`config.mk`:
```
export PLATFORM = asap7
export DESIGN_NAME = ready_valid_enq_source_flat
export DESIGN_NICKNAME = d
export VERILOG_FILES = /design/src/rtl/rv_pkg.sv /design/src/rtl/ready_valid_enq_source_if.sv /design/src/rtl/rv_fifo_mem.sv /design/src/rtl/ready_valid_enq_source.sv /design/src/flat_wrapper.sv
export SDC_FILE = /design/constraint.sdc
export NUM_CORES = 1
export LEC_CHECK = 0
export BUFFER_PORTS_ARGS = -buffer_cell BUFx2_ASAP7_75t_R
export CAP_MARGIN = 10
export CORE_UTILIZATION = 30
export CORNER = TC
export CTS_CLUSTER_DIAMETER = 10
export DETAILED_ROUTE_END_ITERATION = 7
export MAX_ROUTING_LAYER = M5
export SYNTH_ARGS = -nofsm -noshare
export SYNTH_HDL_FRONTEND = slang
export SYNTH_SLANG_ARGS = --single-unit
```
`constraint.sdc`:
```
# times in ps, capacitances in fF
create_clock -name CLK -period 430 [get_ports CLK]
set_input_delay 21.5 -clock CLK [delete_from_list [all_inputs] [get_ports CLK]]
set_output_delay 21.5 -clock CLK [all_outputs]
set_load 2 [all_outputs]
```
`src/rtl/rv_pkg.sv`:
```
//------------------------------------------------------------------------------
// rv_pkg: shared widths and types for the ready/valid enqueue source.
// Revision: 1.0
//------------------------------------------------------------------------------
`default_nettype none

package rv_pkg;

  localparam int DROP_CNT_W = 8;
  localparam logic [DROP_CNT_W-1:0] DROP_CNT_MAX = 8'hFF;

  typedef logic [DROP_CNT_W-1:0] rv_count_t;

  function automatic int ptr_w(input int depth);
    return (depth > 1) ? $clog2(depth) : 1;
  endfunction

  // Occupancy has to represent DEPTH itself, hence depth+1 states.
  function automatic int cnt_w(input int depth);
    return $clog2(depth + 1);
  endfunction

endpackage

`default_nettype wire

```
`src/rtl/ready_valid_enq_source_if.sv`:
```
//------------------------------------------------------------------------------
// ready_valid_enq_source_if: dequeue-side ready/valid channel bundle.
// Revision: 1.0
//------------------------------------------------------------------------------
`default_nettype none

interface ready_valid_enq_source_if #(
  parameter int WIDTH = 5
);
  logic [WIDTH-1:0] O_data;
  logic             O_valid;
  logic             O_ready;

  modport master (output O_data, output O_valid, input O_ready);
  modport slave  (input O_data, input O_valid, output O_ready);
endinterface

`default_nettype wire

```
`src/rtl/rv_fifo_mem.sv`:
```
//------------------------------------------------------------------------------
// rv_fifo_mem: DEPTH x WIDTH register array, one write port, registered read.
// Revision: 1.0
//------------------------------------------------------------------------------
`default_nettype none

module rv_fifo_mem
  import rv_pkg::*;
#(
  parameter int WIDTH = 5,
  parameter int DEPTH = 2
) (
  input  wire logic                    clk,
  input  wire logic                    rst_n,
  input  wire logic                    we,
  input  wire logic [ptr_w(DEPTH)-1:0] waddr,
  input  wire logic [WIDTH-1:0]        wdata,
  input  wire logic                    load,
  input  wire logic                    bypass,
  input  wire logic [ptr_w(DEPTH)-1:0] raddr,
  output logic      [WIDTH-1:0]        rdata
);

  logic [WIDTH-1:0] r_mem [DEPTH];

  always_ff @(posedge clk) begin
    if (we) begin
      r_mem[waddr] <= wdata;
    end
  end

  // Bypass covers the word landing in a slot that becomes the head this same edge.
  always_ff @(posedge clk) begin
    if (!rst_n) begin
      rdata <= '0;
    end else if (load) begin
      rdata <= bypass ? wdata : r_mem[raddr];
    end
  end

endmodule

`default_nettype wire

```
`src/rtl/ready_valid_enq_source.sv`:
```
//------------------------------------------------------------------------------
// ready_valid_enq_source: strobe-driven producer feeding a registered FIFO that
// drives a back-pressured ready/valid channel. Optional macro RV_DROP_CNT_EN
// adds a saturating drop_cnt output counting refused pushes.
// Revision: 1.0
//------------------------------------------------------------------------------
`default_nettype none

module ready_valid_enq_source
  import rv_pkg::*;
#(
  parameter int WIDTH = 5,
  parameter int DEPTH = 2
) (
  input  wire logic             CLK,
  input  wire logic             RESETN,
  input  wire logic             I0,
  input  wire logic [WIDTH-1:0] I1,
  output logic                  full,
`ifdef RV_DROP_CNT_EN
  output rv_count_t             drop_cnt,
`endif
  ready_valid_enq_source_if.master deq
);

  localparam int PTR_W = ptr_w(DEPTH);
  localparam int CNT_W = cnt_w(DEPTH);
  localparam logic [CNT_W-1:0] C_DEPTH = CNT_W'(DEPTH);

  logic [PTR_W-1:0] r_rd_ptr;
  logic [PTR_W-1:0] r_wr_ptr;
  logic [CNT_W-1:0] r_count;
  logic             r_full;
  logic             r_valid;

  logic             w_push;
  logic             w_pop;
  logic [CNT_W-1:0] w_count_next;
  logic [PTR_W-1:0] w_rd_next;
  logic             w_bypass;

  always_comb begin
    w_push       = I0 & ~r_full;
    w_pop        = r_valid & deq.O_ready;
    w_count_next = r_count + CNT_W'(w_push) - CNT_W'(w_pop);
    w_rd_next    = r_rd_ptr + PTR_W'(w_pop);
    // FIFO empty once the pop is taken: the incoming word becomes the head.
    w_bypass     = w_push & (r_count == CNT_W'(w_pop));
  end

  always_ff @(posedge CLK) begin
    if (!RESETN) begin
      r_rd_ptr <= '0;
      r_wr_ptr <= '0;
      r_count  <= '0;
      r_full   <= 1'b0;
      r_valid  <= 1'b0;
    end else begin
      r_rd_ptr <= w_rd_next;
      if (w_push) begin
        r_wr_ptr <= r_wr_ptr + PTR_W'(1);
      end
      r_count <= w_count_next;
      r_full  <= (w_count_next == C_DEPTH);
      r_valid <= (w_count_next != '0);
    end
  end

  rv_fifo_mem #(
    .WIDTH (WIDTH),
    .DEPTH (DEPTH)
  ) u_mem (
    .clk    (CLK),
    .rst_n  (RESETN),
    .we     (w_push),
    .waddr  (r_wr_ptr),
    .wdata  (I1),
    .load   (w_count_next != '0),
    .bypass (w_bypass),
    .raddr  (w_rd_next),
    .rdata  (deq.O_data)
  );

`ifdef RV_DROP_CNT_EN
  rv_count_t r_drop_cnt;

  always_ff @(posedge CLK) begin
    if (!RESETN) begin
      r_drop_cnt <= '0;
    end else if (I0 && r_full && (r_drop_cnt != DROP_CNT_MAX)) begin
      r_drop_cnt <= r_drop_cnt + rv_count_t'(1);
    end
  end

  assign drop_cnt = r_drop_cnt;
`endif

  assign full        = r_full;
  assign deq.O_valid = r_valid;

endmodule

`default_nettype wire

```
`src/flat_wrapper.sv`:
```
// flat-port wrapper written by rule: the top's interface ports become plain ports
module ready_valid_enq_source_flat import rv_pkg::*;
#(
  parameter int WIDTH = 5,
  parameter int DEPTH = 2
)
  (CLK, RESETN, I0, I1, full, deq_O_data, deq_O_valid, deq_O_ready);
  ready_valid_enq_source_if #(.WIDTH(WIDTH)) deq_i ();
  input  wire logic CLK;
  input  wire logic RESETN;
  input  wire logic I0;
  input  wire logic [WIDTH-1:0] I1;
  output logic full;
  output wire logic [$bits(deq_i.O_data)-1:0] deq_O_data;
  output wire logic [$bits(deq_i.O_valid)-1:0] deq_O_valid;
  input wire logic [$bits(deq_i.O_ready)-1:0] deq_O_ready;
  assign deq_O_data = deq_i.O_data;
  assign deq_O_valid = deq_i.O_valid;
  assign deq_i.O_ready = deq_O_ready;
  ready_valid_enq_source #(.WIDTH(WIDTH), .DEPTH(DEPTH)) u_core (.CLK(CLK), .RESETN(RESETN), .I0(I0), .I1(I1), .full(full), .deq(deq_i));
endmodule
```
# Yosys cells after proc, flatten, opt, wreduce, memory -nomap -nowiden
# Memory sizes are Yosys's and may differ from the RTL's.
# Index checks and enable logic that the tools add are counted.
[totals]
reg_bits = 11
latchBits = 0
ram_bits = 10
romBits = 0
inputBits = 9
output_inout_bits = 7
wordCells = 21
mem_count = 1
[memory_table]
columns = ["name", "depth", "word_bits", "read_ports", "rd_ports_with_merged_regs", "write_ports", "line_no", "source"]
rows = [
  ["u_core.u_mem.r_mem", 2, 5, 1, 0, 1, "rv_fifo_mem.sv:24", "logic [WIDTH-1:0] r_mem [DEPTH];"],
]
[op_classes]
n_addsub = 4
multipliers = 0
n_div = 0
n_lt_le_gt_ge = 0
n_eq_ne = 2
n_shift = 0
muxes = 3
bitwise_logic = 4
reduce_logical = 1
[op_table]
columns = ["cell", "count"]
rows = [
  ["two-way mux 5 bit", 1],
  ["AND 1 bit", 3],
  ["adder 2 x 1 -> 2 bit", 1],
  ["equality test 2 x 1 -> 1 bit", 1],
  ["equality test 2 bit, second input constant", 1],
  ["two-way mux 1 bit", 2],
  ["nonzero test 2 bit", 1],
  ["subtractor 2 x 1 -> 2 bit", 1],
  ["adder 1 bit", 1],
  ["adder 1 bit, second input constant", 1],
  ["inverter 1 bit", 1],
]

# Depth between registers and ports, before layout
# Gate-level depths: netlist (run 1).
[logic_depth]
ltp_word = 5
ltp_mapped = 5
depth_no_buf = 5

# By module
# From an unflattened synthesis (run 1), not the netlist that was laid out.
[unflattened]
hier_cells = 121
area_unflattened_um2 = 15.134
[modules_own_cells]
columns = ["mod", "n_inst", "cells_per_inst", "area_per_inst_um2"]
rows = [
  ["rv_fifo_mem", 1, 76, 9.564],
  ["ready_valid_enq_source", 1, 45, 5.570],
]

# Worst setup path before layout (run 1)
# OpenSTA, ideal clock, no wires.
[synth_path]
path_type = "flip-flop to flip-flop"
startpoint = "reg u_core.r_full, in the netlist u_core.full"
endpoint = "reg u_core.u_mem.rdata[0]"
setup_ps = 19.3
arrival_ps = 224.3
t_required_ps = 410.7
slack_ps = 186.4
path_stages_with_launch = 6
n_path_buf = 0
cell_sequence = "DFFHQNx1 -> AND2x4 -> OA21x2 -> OR4x2 -> OA211x2 -> AOI221x1"
[synth_via]
elab_chain_len = 5
elab_cells_between_ends = 7
cone_classes = "2 x add/sub; 1 x mux; 3 x bitwise; 1 x reduce/logical"
[synth_lines]
columns = ["item", "line_no", "source"]
rows = [
  ["start, declared", "ready_valid_enq_source.sv:33", "logic r_full;"],
  ["start signal, assigned", "ready_valid_enq_source.sv:64", "r_full <= (w_count_next == C_DEPTH);"],
  ["inverter 1 bit (*)", "ready_valid_enq_source.sv:43", "w_push = I0 & ~r_full;"],
  ["AND 1 bit (*)", "ready_valid_enq_source.sv:43", ""],
  ["adder 2 x 1 -> 2 bit", "ready_valid_enq_source.sv:45", "w_count_next = r_count + CNT_W'(w_push) - CNT_W'(w_pop);"],
  ["subtractor 2 x 1 -> 2 bit", "ready_valid_enq_source.sv:45", ""],
  ["nonzero test 2 bit", "ready_valid_enq_source.sv:78", ".load (w_count_next != '0),"],
  ["end signal, assigned", "rv_fifo_mem.sv:37", "rdata <= bypass ? wdata : r_mem[raddr];"],
  ["end, declared", "rv_fifo_mem.sv:21", "output logic [WIDTH-1:0] rdata"],
]
# Every way passes the cells marked *; elsewhere a longest branch is shown, timed or not.
# A chain may end at the register's enable or synchronous reset.

# Final worst setup path (run 1)
[layout_path]
startpoint = "reg u_core.r_full, in the netlist u_core.full"
endpoint = "reg u_core.u_mem.rdata[2]"
# Same word-level chain as after synthesis.

==> summary.md, run 1 <==
| Metric | Value |
|---|---|
| NetSw | `0.0624 mW` |
| GRT Overall Usage | `0.0530` |
| Fmax | `3860 MHz` |
| Sw frac | `0.325` |
| Maximum number of pins on one net before global-route repair | `12` |
| Top post-synthesis cells by area | `DFFHQNx1 (40%), OA21x2 (11%), AOI221x1 (6.6%)` |
| Average size of a mapped cell | `0.131 sq um` |
| Clock share of power | `0.142` |
| Routed WL | `272 microns` |
| # DRC | `0` |
| I/O Buffers | `15` |
| Max-slew violations | `0` |
| Sequential fraction of the synthesis area | `0.395` |
| Crit path capture type | `flop` |
| Gr ovfl total | `0` |
| Clock Tree Buf Depth | `2` |
| Synth-to-Final Area Change | `21.6%` |
| Fillers | `254` |
| Clock H-tree levels | `1` |
| Final std cells w/o fill | `195` |
| Clk sinks | `21` |
| Setup bufs post-CTS | `0` |
| Setup TNS | `0 ps` |
| Status | `finished, final reports clean` |
| Core ar. | `50.0 sq um` |
| N_diodes | `0` |
| Die area | `84.3 sq um` |
| Post-Synthesis Cell Area | `15.5 sq um` |
| Vias | `1116` |
| Power per standard cell area | `10200 nW/um^2` |
| Measured slew at the worst slew-check pin | `108 ps` |
| Iteration-0 DRC Markers | `25` |
| Chip Width | `9.18 microns` |
| Peak supply drop | `1.57 mV` |
| NumNets Final | `153` |
| Min Tclk post-route | `259 ps` |
| Post-synth top area share | `0.395` |
| Worst slack, placed | `179 ps` |
| #FFs+latches synth | `21` |
| Static leakage | `13.8 nW` |
| Die Ht | `9.18 microns` |
| Layout cell share with drive strength beyond 1 | `0.392` |
| CP startpoint kind | `flop` |
| GPL Wtd Cong | `0.488` |
| Root Driver | `BUFx2` |
| Rows | `26` |
| Cell taking the most area after synthesis | `DFFHQNx1` |
| Rel. slew slack | `0.662` |
| Crit path DAT | `292 ps` |
| Seq pwr share | `0.484` |
| First-pass GRT wire length | `447 microns` |
| DRT antenna net count | `0` |
| Part of the power in combinational logic | `0.374` |
| Synth cell types | `23` |
| Async SR Flop Fraction | `0` |
| Vias in the first global route | `1034` |
| Worst min path class | `in -> reg` |
| Critical Path RT | `462 ps` |
| Ys Warns | `1` |
| Internal power | `0.129 mW` |
| Cell count after synthesis | `118` |
| Endpoints failing setup | `0` |
| Top FF cell, synth | `DFFHQNx1` |
| CP max FO | `7` |
| Final setup margin | `171 ps` |
| Vias/cell | `5.72` |
| CTS clock-pin slew for the worst setup and hold paths | `37 ps` |
| Clock skew | `4.24 ps` |
| Total I/O pin count | `16` |
| Final hold vios | `0` |
| RSZ-0062 raised after global routing | `false` |
| CTS tree | `built` |
| Initial core utilization | `0.309` |
| Hpwl dp | `219 microns` |
| CTS Buf Count | `3` |
| Post-Syn Nets | `127` |
| Fin crit share | `0.603` |
| Max cap viols | `0` |
| Worst-skew pair later-pin latency | `48 ps` |
| Crit Path Class | `reg -> reg` |
| Cell with the most instances after synthesis | `DFFHQNx1` |
| First drt pass iteration count | `3` |
| Pwr Total | `0.192 mW` |
| Routed wire length per instance | `1.39 microns` |
| Commonest cells post-synth | `DFFHQNx1 (21), OA21x2 (16), INVx1 (15)` |
| Dpl cells | `184` |
[through the flow]
step,util,hold WS (ps),cell area [sq um]
final,0.376,5.89,18.8
after global routing,0.376,3.16,18.8
after CTS,0.375,1.64,18.7
after detailed placement,0.360,46.9,18.0
after global placement,0.360,47.2,18.0
after floorplan,-,23.4,15.5
[final cells by class]
| type | count | area [sq um] | area share |
|---|---|---|---|
| Timing Repair Buffer | 22 | 1.60 | 0.0852 |
| Tap cell | 52 | 1.52 | 0.0806 |
| Sequential cell | 21 | 6.12 | 0.325 |
| Inverter | 17 | 0.787 | 0.0418 |
| Clock buffer | 4 | 0.292 | 0.0155 |
| Multi-Input combinational cell | 79 | 8.50 | 0.452 |
[layout by cell type, fill, tap and decap left out, drive strengths merged]
cell	count
AOI221	5
BUF	26
XNOR2	1
INV	17
DFFHQN	21
OA211	6
AOI21	2
AOI211	1
AO211	1
OR4	1
NAND2	8
OAI21	2
OR3	9
OR5	1
NOR2	6
AO21	7
AND3	11
OA21	16
AND2	2
[cell families (layout without fill, tap and decap cells)]
family                 Yosys count  in the layout  share of synthesized area
buffers and inverters           18             43                     0.0556
XOR/XNOR                         1              1                     0.0104
AO/OA/AOI/OAI                   40             40                      0.313
flip-flops                      21             21                      0.395
AND/OR/NAND/NOR                 38             38                      0.226
[final timing paths]
check / from / to / slack (ps) / cells past startpoint
setup / recovery: u_core.full / u_core.u_mem.rdata[2] / 171 / 5
hold / removal: RESETN / u_core.r_rd_ptr / 6 / 3
setup reg to reg: u_core.full / u_core.u_mem.rdata[2] / 171 / 5
hold reg to reg: u_core.u_mem.rdata[1] / u_core.u_mem.rdata[1] / 60 / 1
[critical path, cell delays in order, from the launching register on]
cell and delay, ps:
DFFHQNx1 74, AND2x4 34, OA21x2 20, OR4x2 56, OA211x2 43, AOI221x1 16
[sequential cells by signal (all words and copies together), names as in the netlist]
register            count
u_core.r_count          2
u_core.u_mem.r_mem     10
u_core.r_wr_ptr         1
u_core.r_rd_ptr         1
u_core.u_mem.rdata      5
u_core.deq.O_valid      1
u_core.full             1
[routing by layer]
layer,global-route usage,vias up,routed length (microns)
M3,0.0787,51,131
M4,0.0125,14,17
M1,-,468,-
M2,0.0900,583,112
M5,0.0170,0,11
M6,-,0,0
M7,-,-,0
[what timing repair did]
| item | CTS | global route |
|---|---|---|
| endpoints found under the hold margin | 13 | 1 |
| resized for setup | 0 | 0 |
| hold buffers | 6 | 1 |
[power by group through the flow]
stage / logic, mW / registers, mW / clock network [mW]
2_1_floorplan: 0.0596 / 0.0940 / 0
3_3_place_gp: 0.0702 / 0.0954 / 0
3_5_place_dp: 0.0708 / 0.0957 / 0
4_1_cts: 0.0719 / 0.0930 / 0.0277
5_1_grt: 0.0751 / 0.0938 / 0.0298
6_report: 0.0717 / 0.0928 / 0.0273
Power figures use the tool's default switching activity.
==> run 2, diff against run 1 <==
clock period = 218 ps   (was 430 ps; I/O delays follow)
==> summary.md, run 2 (same netlist as run 1, synthesis figures left out) <==
| Metric | Value |
|---|---|
| Worst-skew pair later-pin latency | `47 ps (about the same)` |
| Initial core utilization | `0.309 (unchanged)` |
| Commonest cells after routing, fill and taps aside | `BUFx2 (33), DFFHQNx1 (21), BUFx3 (17)` |
| Endpoints failing setup | `7 (+7)` |
| Core ar. | `50.0 sq um (unchanged)` |
| CTS Buf Count | `3 (unchanged)` |
| Gr ovfl total | `0 (unchanged)` |
| Final setup margin | `-25.9 ps (-197 ps)` |
| N_diodes | `0 (unchanged)` |
| Max reg flops | `10 (unchanged)` |
| Crit path capture | `u_core.u_mem.rdata[2]` |
| Power per standard cell area | `19000 nW/um^2 (+87%)` |
| Clock Tree Buf Depth | `2 (unchanged)` |
| Static leakage | `17.1 nW (+24%)` |
| Vias/cell | `5.55 (-3.1%)` |
| Peak supply drop | `3.17 mV (+100%)` |
| Failing checks | `negative setup slack` |
| Fmax | `4100 MHz (+6.3%)` |
| CP max FO | `7 (unchanged)` |
| Hpwl dp | `232 microns (+5.9%)` |
| Leading cell type in the layout, fill and taps excluded | `BUFx2` |
| Pwr Total | `0.400 mW (+110%)` |
| Worst slack, placed | `-18.7 ps (-198 ps)` |
| R2r setup slk | `-26 ps (-197 ps)` |
| Die Ht | `9.18 microns (unchanged)` |
| Measured slew at the worst slew-check pin | `88.0 ps (-20.2 ps)` |
| NumNets Final | `178 (+16%)` |
| Rel. slew slack | `0.725 (+0.0631)` |
| Root Driver | `BUFx2` |
| Fin crit share | `1.12 (+0.516)` |
| Max-slew violations | `0 (unchanged)` |
| Final hold vios | `0 (unchanged)` |
| Total I/O pin count | `16 (unchanged)` |
| Maximum number of pins on one net before global-route repair | `12 (unchanged)` |
| Crit path capture type | `flop` |
| R2R cell count | `5 (unchanged)` |
| Reg-to-Reg Start | `u_core.deq.O_valid` |
| R2r endpoint | `u_core.u_mem.rdata[2]` |
| Setup TNS | `-147 ps (-147 ps)` |
| Layout cell share with drive strength beyond 1 | `0.494 (+0.102)` |
| Chip Width | `9.18 microns (unchanged)` |
| RSZ-0062 raised after global routing | `true` |
| Routed WL | `303 microns (+11%)` |
| Rows | `26 (unchanged)` |
| Iteration-0 DRC Markers | `24 (-4.0%)` |
| # DRC | `0 (unchanged)` |
| GPL Wtd Cong | `0.476 (-2.5%)` |
| CTS tree | `built` |
| GRT Overall Usage | `0.0584 (+0.00536)` |
| Largest regs | `u_core.u_mem.r_mem (10), u_core.u_mem.rdata (5), u_core.r_count (2)` |
| Clock skew | `3.40 ps (-0.846 ps)` |
| Synth-to-Final Area Change | `35.9%` |
| Crit Path Class | `reg -> reg` |
| Vias | `1220 (+9.3%)` |
| First-pass GRT wire length | `503 microns (+13%)` |
| First drt pass iteration count | `2 (-1)` |
| Worst min path class | `in -> reg` |
| Clk sinks | `21 (unchanged)` |
| Routed wire length per instance | `1.38 microns (-1.3%)` |
| Status | `finished with violations` |
| Crit path DAT | `277 ps (-15 ps)` |
| Die area | `84.3 sq um (unchanged)` |
| CTS clock-pin slew for the worst setup and hold paths | `36 ps (about the same)` |
| DRT antenna net count | `0 (unchanged)` |
| CP startpoint kind | `flop` |
| Min Tclk post-route | `244 ps (-15.3 ps)` |
| Largest Register | `u_core.u_mem.r_mem` |
| Worst setup path start | `u_core.deq.O_valid` |
| I/O Buffers | `15 (unchanged)` |
| Worst slack on hold paths | `7.46 ps (+1.57 ps)` |
| Clock H-tree levels | `1 (unchanged)` |
| Vias in the first global route | `1171 (+13%)` |
| Max cap viols | `0 (unchanged)` |
| Critical Path RT | `251 ps (-212 ps)` |
## run 2: cell types whose count changed in the layout (fill, tap and decap cells not counted), sizes merged
cell,before,now
BUF,26,51
## run 2: area by class of cell
cell class	instances	area (sq um)
flip-flops and latches	21	6.12
multi-input cells	79	8.57
well taps	52	1.52
fillers	245	29.0
inverters	17	0.787
clock buffers	4	0.292
repair buffers	47	3.75
## run 2: worst min path at each step
stage | startpoint | endpoint | slack, ps | cells after the start
floorplan | RESETN | u_core.deq.O_valid | 13 | 1
global placement | RESETN | u_core.r_rd_ptr | 37 | 2
detailed placement | RESETN | u_core.r_rd_ptr | 38 | 2
CTS | I1[3] | u_core.u_mem.r_mem[1][3] | 0.05 | 3
global route | I0 | u_core.r_wr_ptr | 5 | 4
finish | I0 | u_core.r_wr_ptr | 7 | 4
## run 2: metal layers
layer | wire (microns) | part of all wire | vias to the layer above | GRT usage
M1 | - | - | 518 | -
M2 | 127 | 0.42 | 640 | 0.0985
M3 | 147 | 0.49 | 49 | 0.0890
M4 | 12 | 0.040 | 13 | 0.00718
M5 | 16 | 0.053 | 0 | 0.0230
M6 | 0 | 0 | 0 | -
M7 | 0 | 0 | - | -
## run 2: repair_timing
item	4_1_cts	5_1_grt
resized for setup	2	2
endpoints found under the hold margin	14	2
setup buffers	1	2
pin swaps	1	3
endpoints found under the setup margin	6	9
hold buffers	13	1
## run 2: where the power goes
part	switching (mW)	total (mW)	internal, mW
combinational	0.0711	0.164	0.0931
sequential	0.0223	0.182	0.160
clock	0.0349	0.0536	0.0188
## run 2: critical path: stages (launching register included)
cell	delay, ps
DFFHQNx1	78
INVx3	17
AND3x1	22
OR4x2	54
OA211x2	41
AOI221x1	16
## run 2: metrics by stage
step	utilization	area (sq um)	cells
3_5_place_dp	0.386	19.3	199
5_1_grt	0.420	21.0	220
2_1_floorplan	-	15.5	118
3_3_place_gp	0.386	19.3	199
4_1_cts	0.414	20.7	217
6_report	0.420	21.0	220
==> run 3, diff against run 2 <==
PLACE_DENSITY = 0.59   (was default)
==> summary.md, run 3 (same netlist as run 1, synthesis figures left out) <==
| Metric | Value |
|---|---|
| Fmax | `4080 MHz (-0.39%)` |
| Sw frac | `0.313 (-0.00775)` |
| Initial core utilization | `0.309 (unchanged)` |
| Final setup margin | `-26.9 ps (-0.948 ps)` |
| Register area | `6.14 sq um (+0.24%)` |
| CP max FO | `7 (unchanged)` |
| Final Core Density | `0.418 (-0.00262)` |
| CP startpoint kind | `flop` |
| Worst-path cell chain | `AND2x4 -> OA21x2 -> OR4x2 -> OA211x2 -> AOI221x1` |
| CTS Buf Count | `3 (unchanged)` |
| Vias/cell | `5.49 (-1.0%)` |
| Max reg flops | `10 (unchanged)` |
| Clock H-tree levels | `1 (unchanged)` |
| First drt pass iteration count | `2 (unchanged)` |
| NumNets Final | `175 (-1.7%)` |
| Total I/O pin count | `16 (unchanged)` |
| I/O Buffers | `15 (unchanged)` |
| Maximum number of pins on one net before global-route repair | `13 (+1)` |
| Die Ht | `9.18 microns (unchanged)` |
| Commonest cells after routing, fill and taps aside | `BUFx2 (32), DFFHQNx1 (20), OA21x2 (16)` |
| Clock skew | `2.65 ps (-0.744 ps)` |
| Crit path DAT | `279 ps (+2 ps)` |
| Clk sinks | `21 (unchanged)` |
| N_diodes | `0 (unchanged)` |
| Leading cell type in the layout, fill and taps excluded | `BUFx2` |
| CTS tree | `built` |
| Largest Register | `u_core.u_mem.r_mem` |
| Measured slew at the worst slew-check pin | `86.8 ps (-1.25 ps)` |
| Chip Width | `9.18 microns (unchanged)` |
| Multi-input logic area | `8.62 sq um (+0.51%)` |
| Max-slew violations | `0 (unchanged)` |
| Status | `finished with violations` |
| Final instance area | `20.9 sq um (-0.62%)` |
| RSZ-0062 raised after global routing | `true` |
| NetSw | `0.129 mW (+0.86%)` |
| Clock share of power | `0.170 (+0.036)` |
| Failing checks | `negative setup slack` |
| Routed wire length per instance | `1.35 microns (-2.0%)` |
| # DRC | `0 (unchanged)` |
| Part of the power in combinational logic | `0.388 (-0.022)` |
| Critical path depth | `5 (unchanged)` |
| Worst path buffer plus inverter count | `0 (-1)` |
| Placed cell areas | `19.3 sq um (unchanged)` |
| First-pass GRT wire length | `499 microns (-0.80%)` |
| Rows | `26 (unchanged)` |
| Core ar. | `50.0 sq um (unchanged)` |
| Worst-skew pair later-pin latency | `48 ps (about the same)` |
| Max stage delay on crit path | `71 ps (-8 ps)` |
| Internal power | `0.284 mW (+4.5%)` |
| Crit Path Class | `reg -> reg` |
| Fin crit share | `1.12 (+0.00435)` |
| Max cap viols | `0 (unchanged)` |
| Die area | `84.3 sq um (unchanged)` |
| Iteration-0 DRC Markers | `10 (-58%)` |
| R2R cell count | `5 (unchanged)` |
| Static leakage | `16.8 nW (-1.4%)` |
| CTS clock-pin slew for the worst setup and hold paths | `37 ps (about the same)` |
| Min Tclk post-route | `245 ps (+0.948 ps)` |
| Crit path capture type | `flop` |
| Peak supply drop | `3.11 mV (-1.8%)` |
| Fillers | `258 (+5.3%)` |
| GRT Overall Usage | `0.0584 (about the same)` |
| Power per standard cell area | `19800 nW/um^2 (+4.0%)` |
| Critical Path RT | `252 ps (about the same)` |
| Layout cell share with drive strength beyond 1 | `0.491 (-0.00314)` |
| Family with the most delay on the worst path | `simple AND/OR/NAND/NOR gates` |
| Seq pwr share | `0.442 (-0.014)` |
| Final hold vios | `0 (unchanged)` |
| Largest regs | `u_core.u_mem.r_mem (10), u_core.u_mem.rdata (5), u_core.r_count (2)` |
| Endpoints failing setup | `6 (-1)` |
| Clock Tree Buf Depth | `2 (unchanged)` |
| DRT antenna net count | `0 (unchanged)` |
| Hpwl dp | `230 microns (-0.69%)` |
| Vias | `1191 (-2.4%)` |
| Gr ovfl total | `0 (unchanged)` |
| Root Driver | `BUFx2` |
| Vias in the first global route | `1160 (-0.94%)` |
| Synth-to-Final Area Change | `35.0%` |
| Critical-path top delay cell | `DFFHQNx1` |
| Routed WL | `293 microns (-3.3%)` |
| Rel. slew slack | `0.729 (+0.00390)` |
| GPL Wtd Cong | `0.479 (+0.69%)` |
| Min-Delay Path Depth | `4 (unchanged)` |
| Worst min path class | `in -> reg` |
run 3: cell count changes in the layout (fill, tap and decap cells not counted):
cell	previous run	this run
BUFx3	17	15
AND3x1	10	11
AND3x2	1	0
BUFx10	0	1
BUFx2	33	32
BUFx6f	1	0
DFFHQNx1	21	20
DFFHQNx2	0	1
NOR2x1	6	5
NOR2x2	0	1
run 3: final timing paths:
kind                      endpoint                  start  slack [ps]
min reg2reg  u_core.u_mem.rdata[4]  u_core.u_mem.rdata[4]          61
min                u_core.r_wr_ptr                     I0           7
max reg2reg  u_core.u_mem.rdata[2]            u_core.full         -27
max          u_core.u_mem.rdata[2]            u_core.full         -27
run 3: what timing repair did:
| action | CTS | global route |
|---|---|---|
| resized for setup | 0 | 3 |
| setup buffers | 0 | 0 |
| pin swaps | 2 | 3 |
| hold endpoints to repair | 14 | 0 |
| hold buffers | 14 | 0 |
| endpoints found under the setup margin | 6 | 14 |
run 3: per-layer routing:
| metal | wire (microns) | vias up | global-route usage |
|---|---|---|---|
| M1 | - | 512 | - |
| M3 | 137 | 46 | 0.0835 |
| M6 | 0 | 0 | - |
| M4 | 12 | 11 | 0.00623 |
| M5 | 12 | 0 | 0.0245 |
| M7 | 0 | - | - |
| M2 | 130 | 622 | 0.104 |
run 3: layout make-up:
cell class	count	share of cell area
clock buffer	4	0.0202
timing repair buffer	44	0.164
tap	52	0.0725
sequential	21	0.294
multi-input combinational	79	0.412
inverter	17	0.0377
run 3: worst reg2reg max path: stages, from the launching register on:
cell,delay [ps]
DFFHQNx1,71
AND2x4,30
OA21x2,19
OR4x2,53
OA211x2,44
AOI221x1,15
run 3: power groups by stage:
stage	Combinational, mW	Clock, mW	Sequential (mW)
floorplan	0.117	0	0.185
global placement	0.154	0	0.188
detailed placement	0.156	0	0.188
CTS	0.161	0.0721	0.182
global route	0.168	0.0745	0.185
finish	0.161	0.0703	0.183
run 3: stage by stage:
stage / hold WS (ps) / power, mW / cells / setup WS, ps / TNS (ps)
floorplan: 12.8 / 0.303 / 118 / -23.9 / -120
global placement: 37.6 / 0.342 / 199 / -17.2 / -97.6
detailed placement: 37.1 / 0.343 / 199 / -17.9 / -103
CTS: 5.81 / 0.415 / 217 / -26.0 / -139
global route: 5.97 / 0.427 / 217 / -32.1 / -172
finish: 7.08 / 0.414 / 217 / -26.9 / -141
